===== src/rtl/ivl_uvm_apb_responder.sv =====
// APB completer: DEPTH-word register file, CTRL.WAIT programmable wait states,
// pslverr on misaligned/unmapped addresses, completed-transfer and error counters.
module ivl_uvm_apb_responder #(
  parameter  int unsigned ADDR_W = 8,
  parameter  int unsigned DATA_W = 32,
  parameter  int unsigned DEPTH  = 16,
  localparam int unsigned STRB_W = DATA_W / 8,
  localparam int unsigned TXN_W  = 16,
  localparam int unsigned ERR_W  = 8
) (
  input  logic              clk,
  input  logic              rst,
  input  logic              psel,
  input  logic              penable,
  input  logic              pwrite,
  input  logic [ADDR_W-1:0] paddr,
  input  logic [DATA_W-1:0] pwdata,
  input  logic [STRB_W-1:0] pstrb,
  output logic [DATA_W-1:0] prdata,
  output logic              pready,
  output logic              pslverr,
  output logic [TXN_W-1:0]  txn_count,
  output logic [ERR_W-1:0]  err_count
);

  localparam int unsigned CNT_W  = 4;
  localparam int unsigned WIDX_W = ADDR_W - 2;
  localparam int unsigned IDX_W  = (DEPTH > 1) ? $clog2(DEPTH) : 1;
  localparam logic [ADDR_W-1:0] CTRL_ADDR = {{WIDX_W{1'b1}}, 2'b00};

  typedef enum logic {
    IDLE   = 1'b0,
    ACCESS = 1'b1
  } state_t;

  state_t              r_state;
  state_t              w_state_nxt;
  logic [CNT_W-1:0]    r_cnt;
  logic [CNT_W-1:0]    w_cnt_nxt;
  logic [CNT_W-1:0]    r_wait;
  logic [ADDR_W-1:0]   r_addr;
  logic                r_write;
  logic [DATA_W-1:0]   r_wdata;
  logic [STRB_W-1:0]   r_strb;
  logic [DATA_W-1:0]   r_mem [DEPTH];
  logic [TXN_W-1:0]    r_txn_count;
  logic [ERR_W-1:0]    r_err_count;

  logic                w_setup;
  logic                w_done;
  logic                w_is_mem;
  logic                w_is_ctrl;
  logic                w_err;
  logic [IDX_W-1:0]    w_idx;
  logic [DATA_W-1:0]   w_rdata;
  logic [DATA_W-1:0]   w_wmask;

  // Address decode of the latched transfer
  assign w_is_mem  = (r_addr[1:0] == 2'b00) && (r_addr[ADDR_W-1:2] < WIDX_W'(DEPTH));
  assign w_is_ctrl = (r_addr == CTRL_ADDR);
  assign w_err     = !(w_is_mem || w_is_ctrl);
  assign w_idx     = r_addr[IDX_W+1:2];
  assign w_rdata   = w_is_ctrl ? DATA_W'(r_wait) : (w_is_mem ? r_mem[w_idx] : '0);
  assign w_wmask   = {{8{r_strb[3]}}, {8{r_strb[2]}}, {8{r_strb[1]}}, {8{r_strb[0]}}};

  always_ff @(posedge clk) begin
    if (rst) begin
      r_state <= IDLE;
      r_cnt   <= '0;
    end else begin
      r_state <= w_state_nxt;
      r_cnt   <= w_cnt_nxt;
    end
  end

  always_comb begin
    w_state_nxt = r_state;
    w_cnt_nxt   = r_cnt;
    w_setup     = 1'b0;
    w_done      = 1'b0;
    pready      = 1'b0;
    pslverr     = 1'b0;
    prdata      = '0;
    case (r_state)
      IDLE: begin
        // psel with penable already high has no setup phase and is ignored
        if (psel && !penable) begin
          w_state_nxt = ACCESS;
          w_cnt_nxt   = r_wait;
          w_setup     = 1'b1;
        end
      end
      ACCESS: begin
        if (!psel) begin
          w_state_nxt = IDLE;
        end else if (penable) begin
          if (r_cnt != '0) begin
            w_cnt_nxt = r_cnt - CNT_W'(1);
          end else begin
            pready      = 1'b1;
            pslverr     = w_err;
            prdata      = (r_write || w_err) ? '0 : w_rdata;
            w_done      = 1'b1;
            w_state_nxt = IDLE;
          end
        end
      end
      default: w_state_nxt = IDLE;
    endcase
  end

  // Transfer latch, memory/CTRL commit and counters
  always_ff @(posedge clk) begin
    if (rst) begin
      r_wait      <= '0;
      r_addr      <= '0;
      r_write     <= 1'b0;
      r_wdata     <= '0;
      r_strb      <= '0;
      r_txn_count <= '0;
      r_err_count <= '0;
      for (int unsigned i = 0; i < DEPTH; i++) begin
        r_mem[IDX_W'(i)] <= '0;
      end
    end else begin
      if (w_setup) begin
        r_addr  <= paddr;
        r_write <= pwrite;
        r_wdata <= pwdata;
        r_strb  <= pstrb;
      end
      if (w_done) begin
        r_txn_count <= r_txn_count + TXN_W'(1);
        if (w_err && (r_err_count != '1)) begin
          r_err_count <= r_err_count + ERR_W'(1);
        end
        if (r_write && w_is_ctrl && r_strb[0]) begin
          r_wait <= r_wdata[CNT_W-1:0];
        end
        if (r_write && w_is_mem) begin
          r_mem[w_idx] <= (r_mem[w_idx] & ~w_wmask) | (r_wdata & w_wmask);
        end
      end
    end
  end

  assign txn_count = r_txn_count;
  assign err_count = r_err_count;

endmodule


===== config.mk =====
export PLATFORM = asap7
export DESIGN_NAME = ivl_uvm_apb_responder
export DESIGN_NICKNAME = d
export VERILOG_FILES = /design/src/rtl/ivl_uvm_apb_responder.sv
export SDC_FILE = /design/constraint.sdc
export NUM_CORES = 1
export LEC_CHECK = 0
export BUFFER_PORTS_ARGS = -buffer_cell BUFx3_ASAP7_75t_R
export CAP_MARGIN = 30
export CORE_MARGIN = 1
export CORE_UTILIZATION = 45
export CORNER = BC
export CTS_BUF_LIST = BUFx8_ASAP7_75t_R
export DETAILED_ROUTE_END_ITERATION = 6
export REMOVE_ABC_BUFFERS = 1
export SYNTH_ARGS = -nofsm -noshare
export SYNTH_HDL_FRONTEND = slang
export SYNTH_SLANG_ARGS = --single-unit
export TNS_END_PERCENT = 30

===== constraint.sdc =====
# times in ps, capacitances in fF
create_clock -name clk -period 281 [get_ports clk]
set_input_delay 14.05 -clock clk [delete_from_list [all_inputs] [get_ports clk]]
set_output_delay 14.05 -clock clk [all_outputs]
set_load 5 [all_outputs]

# Word-level counts from Yosys, hierarchy flattened
# Memories as Yosys holds them, arrays and structs flattened. A register that Yosys moved wholly into a read port is not among the register bits.
# Index checks and enable logic that the tools add are counted.
# totals
reg_bits	78
ram_bits	512
input_bits	49
out_inout_bits	58
elab_cells	78
mem_count	1
# op_classes
add_sub_neg	3
magnitude_cmp	1
eq_ne	6
muxes	37
n_bitwise	5
n_reduce_logical	16
# memory_table
memory	words	word_bits	rd	rd_ports_with_merged_regs	wr	line_no	source
r_mem	16	32	1	1	16	45	logic [DATA_W-1:0] r_mem [DEPTH];
# ops
operator	n
$mux 32	8
$and 32x32->32	2
$not 32->32	1
$or 32x32->32	1
$reduce_or 32->1	1
$mux 4	7
$mux 1	20
$add 16x1->16 const B	1
$add 8x1->8 const B	1
$eq 8x8->1 const B	1
$ne 8x8->1 const B	1
$pmux 4 s2	1
$logic_and 1x1->1	6
$lt 6x5->1 const B	1
$ne 2x2->1 const B	3
$reduce_and 2->1	2
$reduce_and 4->1	1
$reduce_bool 4->1	1
$sub 4x1->4 const B	1
$logic_not 1->1	2
$logic_not 2->1	1
$logic_or 1x1->1	2
$ne 2x1->1 const B	1
$pmux 1 s2	1
$not 1->1	1

# Longest topological paths before layout
# Gate-level depths: netlist of the first run.
# logic_depth
word_depth	10
mapped_depth	10
ltp_nobuf	6

# Least setup slack after synthesis of the first run
# Ideal clock, no wire load.
# synth_timing
path_kind	register to register
from	register (tool-made name)
to	memory r_mem[4][1]
setup_ps	15.0
arrival_ps	216.9
required_ps	266.0
path_slack_ps	49.1
stages_incl_launch_ff	9
n_path_buf	3
period_less_slack_ps	231.9
cell_sequence	DFFHQNx1 INVx1 AND2x2 BUFx6f BUFx3 AOI22x1 AO221x1 BUFx3 AO21x2
# synth_lines
item	line_no
end: declaration	45

==> out/metrics.csv, run 1 <==
metric,value,unit
gr usage total,0.1123,
endpoints failing hold,0,
Root Buffer,BUFx8,
outcome,"complete, but fails checks",
"most common cell after layout, fill and taps aside",AND2x2,
Final Max Tran Viols,16,
XOR/XNOR share of the synthesized area,0.002593,
Worst VDD drop,4.096,mV
DRC viols,0,
arrival time worst endpoint,296,ps
htree depth,3,
Critical Path End Type,primary output,
fraction of final layout cells sized beyond drive strength 1,0.4093,
crit path launch type,flip-flop,
M3 WL,5855,µm
top layer reached by signal wires,M5,
"flops & latches, synth",594,
critical path's slowest cell,DFFHQNx3,
final setup fails,32,
Layout area overhead,8.377,%
largest net degree at the start of global routing,81,
number of global-route vias before repair,30080,
Synth area leader,DFFHQNx1,
Static Leakage,0.3636,µW
Max Buffers Root-to-Sink,3,
Iteration-0 DRC Markers,711,
core area,1090,µm²
Nets,3860,
asr flop ratio synth,0,
Comb pwr share,0.166,
Hold Worst Slack,9.527,ps
antenna diode count,0,
clock latency on the worst-skew pair,70,ps
"critical path fanouts, max",21,
WP data required,267,ps
Initial Util,0.4538,
Worst-Margin Slew,331.4,ps
multi-input logic area,281.0,µm²
Slew HR,-0.03560,
chip height,35.16,µm
vias per cell,8.186,
Cells after Synth,3616,
Via Count,34040,
Detailed Route WL,11830,µm
Sw Pwr,1926,µW
Simple-Gate Fraction of Synth Area,0.3479,
I/O pin count,107,
clk slew on worst S/H paths,12,ps
drt first pass iters,4,
largest family of logic cells by synthesized area,simple AND/OR/NAND/NOR gates,
internal power,5099,µW
number of distinct library cells after synthesis,40,
GR Overflow Total,0,
fill count,5374,
Wirelength per Cell,2.844,µm
Seq pwr share,0.462,
Die ar.,1236,µm²
Cell Pwr Density,13100,nW/µm²
clk_skew,5.110,ps
CTS buffer count,74,
most frequent cells in the layout,"737 x AND2x2, 649 x AO21x1, 592 x DFFHQNx1, 513 x NOR3x1, 190 x BUFx2",
HPWL Detailed,6941,µm
setup TNS,-765.3,ps
Fmax,3229,MHz
TritonCTS clock tree,done,
RSZ-0062 raised after global routing,yes,
Die X,35.16,µm
WL M2,4896,µm
routed wl M4,844,µm
# port buffers,106,
"antenna viol nets, final",0,
period utilization,1.102,
clock share of power,0.372,
most frequent CP cell,BUFx12f,
Area contributors post-synth,"DFFHQNx1 35%, NOR3x1 17%, AND2x2 13%",
first-pass GRT wire length,17400,µm
"Top FF cell, synth",DFFHQNx1,
switch share,0.2742,
Yosys warnings,1,
post-synthesis compound-gate area fraction,0.2156,
crit-path cells,BUFx12f > BUFx12f > NAND2x1 > OA211x2 > OR3x1 > AO22x2 > AND2x2 > BUFx6f,
WS Path Type,reg2out,
"Seq/Total Area, Yosys",0.3500,
HP Class,in2reg,
Mean Syn Cell Area,0.1368,µm²
Clock Sinks,594,
min Tclk post-route,309.7,ps
FF+latch area,173.3,µm²
post-synth top area share,0.3500,
adder-cell share of the synthesized area,0,
Max stage delay on crit path,58,ps
Max Cap Violations,0,
failing checks,"slew limit, setup timing",
Post-Syn Area,494.8,µm²
GP Congestion,0.5538,
setup ws final,-28.70,ps
Site Rows,122,
power groups by stage:
stage / Clock (µW) / Combinational [µW] / Sequential, µW
2_1_floorplan: 0 / 900 / 3380
3_3_place_gp: 0 / 1040 / 3340
3_5_place_dp: 0 / 1030 / 3340
4_1_cts: 2630 / 1150 / 3240
5_1_grt: 2740 / 1220 / 3240
6_report: 2610 / 1170 / 3240
cell families (layout without fill, tap and decap cells):
group / after synthesis / in the layout
and+or+nand+nor: 1528 / 1528
DFF: 594 / 594
xor gates and xnor gates: 8 / 8
buffers and inverters: 476 / 713
AOI/OAI and AO/OA: 1010 / 1010
critical path: cells and delay by family (launching register included):
| family | cells | cell delay, ps |
|---|---|---|
| AND/OR/NAND/NOR | 3 | 47 |
| buffers and inverters | 3 | 53 |
| AO/OA/AOI/OAI | 2 | 50 |
| flip-flops | 1 | 58 |
state kept, by name, indices dropped and copies added, names as in the netlist, named ones only:
name / cells
r_mem: 512
r_wait: 4
r_strb: 4
err_count: 8
r_write: 1
txn_count: 16
r_addr: 8
r_wdata: 32
r_cnt: 4
r_state: 1
path summary, 6_finish.rpt:
check | startpoint | end | slack, ps | depth (start not counted)
worst max-delay path | flip-flop | prdata[12] | -29 | 8
worst min-delay path | psel | txn_count[0]$_SDFFE_PP0P_ | 10 | 6
worst max register to register | r_addr[0]$_SDFFE_PP0P_ | r_mem[8][8]$_SDFFCE_PN0P_ | 6 | 6
worst min register to register | err_count[7]$_SDFFE_PP0P_ | err_count[7]$_SDFFE_PP0P_ | 41 | 1
cells in the mapped netlist, types with 13 or more instances:
cell / count
BUFx2: 191
BUFx3: 79
AO21x2: 62
DFFHQNx1: 594
OA211x2: 117
AOI22x1: 36
NAND2x1: 154
AOI221x1: 64
BUFx6f: 55
AND2x2: 744
OR4x1: 13
NOR3x1: 513
BUFx12f: 23
AO21x1: 649
AO221x2: 24
AO22x1: 28
INVx1: 112
OR3x1: 51
AND3x1: 26
per-layer routing:
metal,GRT usage,vias to the layer above
M7,0,-
M6,0,0
M5,0.01658,0
M4,0.01849,218
M3,0.2345,1471
M2,0.2742,19500
M1,-,12850
metrics by stage:
| stage | total power (µW) | util | cell area (µm²) | instances | worst slack, ps |
|---|---|---|---|---|---|
| finish | 7025 | 0.4918 | 536.3 | 4159 | -28.70 |
| global route | 7199 | 0.4918 | 536.3 | 4159 | -41.15 |
| CTS | 7028 | 0.4894 | 533.6 | 4148 | -29.18 |
| detailed placement | 4374 | 0.4561 | 497.3 | 3825 | 19.25 |
| global placement | 4377 | 0.4561 | 497.3 | 3825 | 21.40 |
| floorplan | 4276 | - | 458.3 | 3253 | -1542 |
cell type report:
type,count,area share
clock buffer,87,0.02838
clock inverter,31,0.002746
sequential,594,0.3231
timing repair inverter,1,0.0002175
multi-input combinational,2546,0.5240
inverter,113,0.009679
tap,306,0.01664
timing repair buffer,481,0.09526
timing repair:
| action | CTS | global route |
|---|---|---|
| pin swaps | 36 | 28 |
| hold buffers | 190 | 0 |
| hold endpoints to repair | 76 | 0 |
| gates cloned | 10 | 4 |
| endpoints found under the setup margin | 32 | 32 |
| resized for setup | 84 | 21 |
| setup buffers | 5 | 6 |
Note: power is estimated with default switching activity, not from simulation.
==> inputs of run 2 (changes only) <==
- CORE_ASPECT_RATIO: not set -> 0.7
==> run 2 against run 1 <==
Net effect:
- the run ends with setup timing unresolved
- cell area rose by 0.16%
- final cell count fell by 0.82%
- via count rose by 1.1%
- fmax barely moved
- wire length rose by 1.7%
- first-iteration DRC count fell by 9.3%
- clock skew fell by 0.28 ps
- critical endpoint is now prdata[16]
- largest power group unchanged
==> out/metrics.csv, run 2 (synthesized netlist as in run 1, its figures left out) <==
metric,value,unit,change
outcome,"complete, but fails checks",,
failing checks,setup timing,,
"most common cell after layout, fill and taps aside",AND2x2,,
period utilization,1.101,,about the same
Detailed Route WL,12030,µm,+1.7%
"antenna viol nets, final",0,,unchanged
Fmax,3231,MHz,about the same
"critical path fanouts, max",12,,-43%
RSZ-0062 raised after global routing,yes,,
Max Cap Violations,0,,unchanged
chip height,29.74,µm,-15%
Die X,41.63,µm,+18%
Max Buffers Root-to-Sink,3,,unchanged
Slew HR,0.3092,,+0.3448
clk slew on worst S/H paths,13,ps,about the same
drt first pass iters,4,,unchanged
Die ar.,1238,µm²,+0.17%
final setup fails,32,,unchanged
setup ws final,-28.46,ps,+0.2426 ps
DRC viols,0,,unchanged
vias per cell,8.346,,+2.0%
design area,537.1,µm²,+0.16%
fill count,5363,,-0.20%
Worst VDD drop,4.022,mV,-1.8%
Worst-Margin Slew,221.1,ps,-110.3 ps
core area,1090,µm²,about the same
Via Count,34430,,+1.1%
fraction of final layout cells sized beyond drive strength 1,0.4128,,+0.003477
# port buffers,106,,unchanged
CTS buffer count,70,,-5.4%
most frequent cells in the layout,"729 x AND2x2, 649 x AO21x1, 592 x DFFHQNx1, 513 x NOR3x1, 190 x BUFx2",,
Tot Pwr,7121,µW,+1.4%
number of flip-flops in the largest register,512,,unchanged
Nets,3869,,+0.23%
gr usage total,0.1109,,-0.001425
Wirelength per Cell,2.917,µm,+2.6%
setup TNS,-769.4,ps,-4.088 ps
crit path launch type,flip-flop,,
TritonCTS clock tree,done,,
Initial Util,0.4539,,about the same
endpoints failing hold,0,,unchanged
GR Overflow Total,0,,unchanged
Cell Pwr Density,13260,nW/µm²,+1.2%
WP data required,267,ps,about the same
GP Congestion,0.5503,,-0.63%
HPWL Detailed,7065,µm,+1.8%
largest net degree at the start of global routing,72,,-11%
Hold Worst Slack,10.20,ps,+0.6684 ps
setup slack at placement,18.60,ps,-0.6530 ps
Root Buffer,BUFx8,,
Clock Sinks,594,,unchanged
largest register by flop count,r_mem,,
Static Leakage,0.3681,µW,+1.2%
WS Path Type,reg2out,,
HP Class,in2reg,,
clock latency on the worst-skew pair,71,ps,about the same
Critical Path End Type,primary output,,
I/O pin count,107,,unchanged
number of global-route vias before repair,29520,,-1.9%
clk_skew,4.830,ps,-0.2800 ps
Post-DP Area,494.3,µm²,-0.59%
antenna diode count,0,,unchanged
arrival time worst endpoint,295,ps,about the same
Site Rows,102,,-16%
Final Max Tran Viols,0,,-16
multi-input logic area,281.5,µm²,+0.17%
FF+latch area,173.3,µm²,unchanged
htree depth,3,,unchanged
first-pass GRT wire length,17330,µm,-0.41%
Iteration-0 DRC Markers,645,,-9.3%
min Tclk post-route,309.5,ps,-0.2426 ps
Layout area overhead,8.551,%,
-- run 2: changes by cell type in the layout (fill, tap and decap cells not counted), sizes merged --
| cell | before | now |
|---|---|---|
| BUF | 568 | 585 |
| INV | 145 | 144 |
-- run 2: per-stage QoR --
step,utilization,std cells
detailed placement,0.4535,3776
finish,0.4928,4125
CTS,0.4863,4101
global route,0.4928,4125
global placement,0.4532,3775
floorplan,-,3253
-- run 2: report_power, final --
group / total [µW] / internal, µW / switching (µW)
clock network: 2710 / 1480 / 1220
logic: 1180 / 465 / 712
registers: 3240 / 3220 / 21.4
total: 7120 / 5170 / 1950
-- run 2: cell type report --
| type | count | share of cell area |
|---|---|---|
| Multi-Input combinational cell | 2546 | 0.5241 |
| Sequential cell | 594 | 0.3225 |
| Timing Repair Buffer | 494 | 0.09731 |
| Clock buffer | 91 | 0.02964 |
| Tap cell | 256 | 0.01390 |
| Inverter | 113 | 0.009555 |
| Clock inverter | 30 | 0.002877 |
| Timing Repair inverter | 1 | 0.0001086 |
-- run 2: layer usage --
metal / wire length (µm) / GRT usage / share of wire / vias to the layer above
M6: 0 / 0 / 0 / 2
M7: 0 / 0 / 0 / -
M5: 256 / 0.01873 / 0.021 / 2
M2: 5189 / 0.2859 / 0.43 / 19600
M1: - / - / - / 12880
M4: 973 / 0.02020 / 0.081 / 233
M3: 5614 / 0.2159 / 0.47 / 1716
-- run 2: critical path: stages (launching register included) --
cell and delay, ps:
DFFHQNx3 53, BUFx6f 18, BUFx6f 18, BUFx12f 17, NAND2x1 6, OA211x2 26, OR3x1 24, AO22x1 22
AND2x2 16, BUFx3 17
-- run 2: path summary, 6_finish.rpt --
kind | startpoint | end | slack, ps | cells past startpoint
setup / recovery | flip-flop | prdata[16] | -28 | 9
hold / removal | pwdata[22] | r_wdata[22]$_SDFFE_PP0P_ | 10 | 6
setup reg to reg | flip-flop | r_mem[4][1]$_SDFFCE_PN0P_ | 13 | 9
hold reg to reg | err_count[7]$_SDFFE_PP0P_ | err_count[7]$_SDFFE_PP0P_ | 39 | 1
-- run 2: timing repair --
item                                    in CTS  in global routing
setup buffers                                6                  6
hold buffers                               190                  0
pin swaps                                   12                 50
gates cloned                                 8                 20
endpoints found under the setup margin      32                 32
gates resized for setup                     70                113
endpoints found under the hold margin       69                  0
==> inputs of run 3 (changes only) <==
- CORE_ASPECT_RATIO: 0.7 -> 1.25
- CTS_BUF_LIST: BUFx8_ASAP7_75t_R -> BUFx4_ASAP7_75t_R BUFx8_ASAP7_75t_R
==> run 3 against run 2 <==
Net effect:
- the flow still finishes with violations (setup timing)
- utilization decreased by 0.19 points
- total power increased by 2.4%
- die area decreased by 0.11%
- critical path type unchanged
==> out/metrics.csv, run 3 (synthesized netlist as in run 1, its figures left out) <==
metric,value,unit,change
Site Rows,137,,+34%
Fmax,3005,MHz,-7.0%
"most common cell after layout, fill and taps aside",AND2x2,,
Detailed Route WL,11650,µm,-3.2%
crit-path leading delay family,buffers and inverters,,
RSZ-0062 raised after global routing,yes,,
HP Class,in2reg,,
clk_skew,5.346,ps,+0.5166 ps
Comb pwr share,0.159,,-0.006
Cell Pwr Density,13570,nW/µm²,+2.3%
routed wl M4,918,µm,-5.7%
worst reg2reg path depth,7,,-2
chip height,39.07,µm,+31%
vias per cell,8.028,,-3.8%
internal power,5358,µW,+3.7%
Slew HR,0.2288,,-0.08044
Die X,31.66,µm,-24%
Critical Path End Type,primary output,,
Initial Util,0.4521,,-0.001874
drt first pass iters,4,,unchanged
CP Depth,8,,-1
Tot Pwr,7289,µW,+2.4%
clock share of power,0.396,,+0.016
arrival time worst endpoint,319,ps,+23 ps
Max stage delay on crit path,58,ps,+5 ps
largest register by flop count,r_mem,,
Nets,3850,,-0.49%
I/O pin count,107,,unchanged
outcome,"complete, but fails checks",,
Wirelength per Cell,2.779,µm,-4.8%
WP data required,267,ps,about the same
setup slack at placement,15.46,ps,-3.143 ps
crit path launch type,flip-flop,,
period utilization,1.184,,+0.08311
htree depth,3,,unchanged
Clock Sinks,594,,unchanged
failing checks,setup timing,,
worst hold stages,6,,unchanged
core area,1095,µm²,+0.41%
Static Leakage,0.3621,µW,-1.6%
Worst-Margin Slew,246.8,ps,+25.74 ps
Via Count,33670,,-2.2%
switch share,0.2648,,-0.009537
"antenna viol nets, final",0,,unchanged
Max Cap Violations,0,,unchanged
critical path's slowest cell,DFFHQNx3,,
Sw Pwr,1930,µW,-1.2%
"critical path fanouts, max",29,,+17
most frequent cells in the layout,"733 x AND2x2, 649 x AO21x1, 592 x DFFHQNx1, 513 x NOR3x1, 190 x BUFx2",,
largest net degree at the start of global routing,74,,+2.8%
Critical path buffers and inverters,4,,unchanged
Hold Worst Slack,8.983,ps,-1.212 ps
# port buffers,106,,unchanged
Seq pwr share,0.445,,-0.010
HPWL Detailed,6940,µm,-1.8%
final setup fails,32,,unchanged
crit-path cells,BUFx6f > INVx13 > BUFx12f > AO21x1 > AOI221x1 > AO22x1 > AND2x2 > BUFx3,,
clock latency on the worst-skew pair,71,ps,about the same
clk slew on worst S/H paths,12,ps,about the same
fraction of final layout cells sized beyond drive strength 1,0.4165,,+0.003747
Layout area overhead,8.571,%,about the same
DRC viols,0,,unchanged
first-pass GRT wire length,17240,µm,-0.48%
Iteration-0 DRC Markers,629,,-2.5%
Die ar.,1237,µm²,-0.11%
min Tclk post-route,332.8,ps,+23.35 ps
WL M2,4659,µm,-10%
GR Overflow Total,0,,unchanged
Root Buffer,BUFx8,,
Final Max Tran Viols,0,,unchanged
number of flip-flops in the largest register,512,,unchanged
GP Congestion,0.5523,,+0.36%
gr usage total,0.1102,,-0.0006411
Max Buffers Root-to-Sink,3,,unchanged
antenna diode count,0,,unchanged
M3 WL,5866,µm,+4.5%
setup TNS,-1078,ps,-308.8 ps
Worst VDD drop,5.743,mV,+43%
WS Path Type,reg2out,,
number of global-route vias before repair,30100,,+2.0%
TritonCTS clock tree,done,,
endpoints failing hold,0,,unchanged
setup ws final,-51.81,ps,-23.35 ps
CTS buffer count,71,,+1.4%
[run 3: changes by cell type in the layout (fill, tap and decap cells not counted), moves of 5 or more]
cell	before	now
AO22x1	18	11
BUFx4	1	28
BUFx6f	87	73
INVx1	128	109
INVx2	9	4
BUFx12f	28	19
AO22x2	10	17
[run 3: power by group through the flow]
| stage | Combinational (µW) | Sequential [µW] | Clock [µW] |
|---|---|---|---|
| finish | 1160 | 3240 | 2890 |
| global route | 1210 | 3240 | 3010 |
| CTS | 1130 | 3240 | 2920 |
| detailed placement | 1030 | 3340 | 0 |
| global placement | 1040 | 3340 | 0 |
| floorplan | 900 | 3380 | 0 |
[run 3: cell type report]
| class | instances | area, µm² |
|---|---|---|
| fill | 5349 | 557.4 |
| multi-input combinational | 2546 | 281.3 |
| sequential | 594 | 173.3 |
| timing repair buffer | 475 | 48.42 |
| clock buffer | 118 | 18.68 |
| tap | 343 | 10.00 |
| inverter | 113 | 5.205 |
| clock inverter | 5 | 0.3791 |
[run 3: path summary, 6_finish.rpt]
path | to | start | slack (ps)
worst max-delay path | prdata[13] | flip-flop | -52
worst min-delay path | r_cnt[3]$_SDFFE_PP0P_ | penable | 9
worst max register to register | r_mem[4][28]$_SDFFCE_PN0P_ | flip-flop | 3
worst min register to register | err_count[7]$_SDFFE_PP0P_ | err_count[7]$_SDFFE_PP0P_ | 41
[run 3: metrics by stage]
step / cells / area (µm²) / util
detailed placement: 3857 / 496.7 / 0.4538
finish: 4194 / 537.2 / 0.4908
global route: 4194 / 537.2 / 0.4908
floorplan: 3253 / 458.3 / -
global placement: 3857 / 496.7 / 0.4538
CTS: 4182 / 533.6 / 0.4875
[run 3: worst reg2reg max path, stage by stage (launching register included)]
cell	delay (ps)
DFFHQNx3	58
BUFx6f	22
INVx13	13
BUFx12f	48
AO21x1	25
AOI221x1	16
AO221x1	56
AO21x2	34
[run 3: repair_timing]
| item | CTS | global route |
|---|---|---|
| endpoints found under the hold margin | 72 | 0 |
| hold buffers | 190 | 0 |
| gates cloned | 4 | 12 |
| pin swaps | 4 | 17 |
| endpoints found under the setup margin | 32 | 32 |
| setup buffers | 8 | 1 |
| resized for setup | 61 | 77 |
[run 3: routing by layer]
layer	part of all wire	track usage
M2	0.40	0.2610
M3	0.50	0.2348
M4	0.079	0.01784
M5	0.018	0.01988
M6	0	0
M7	0	0
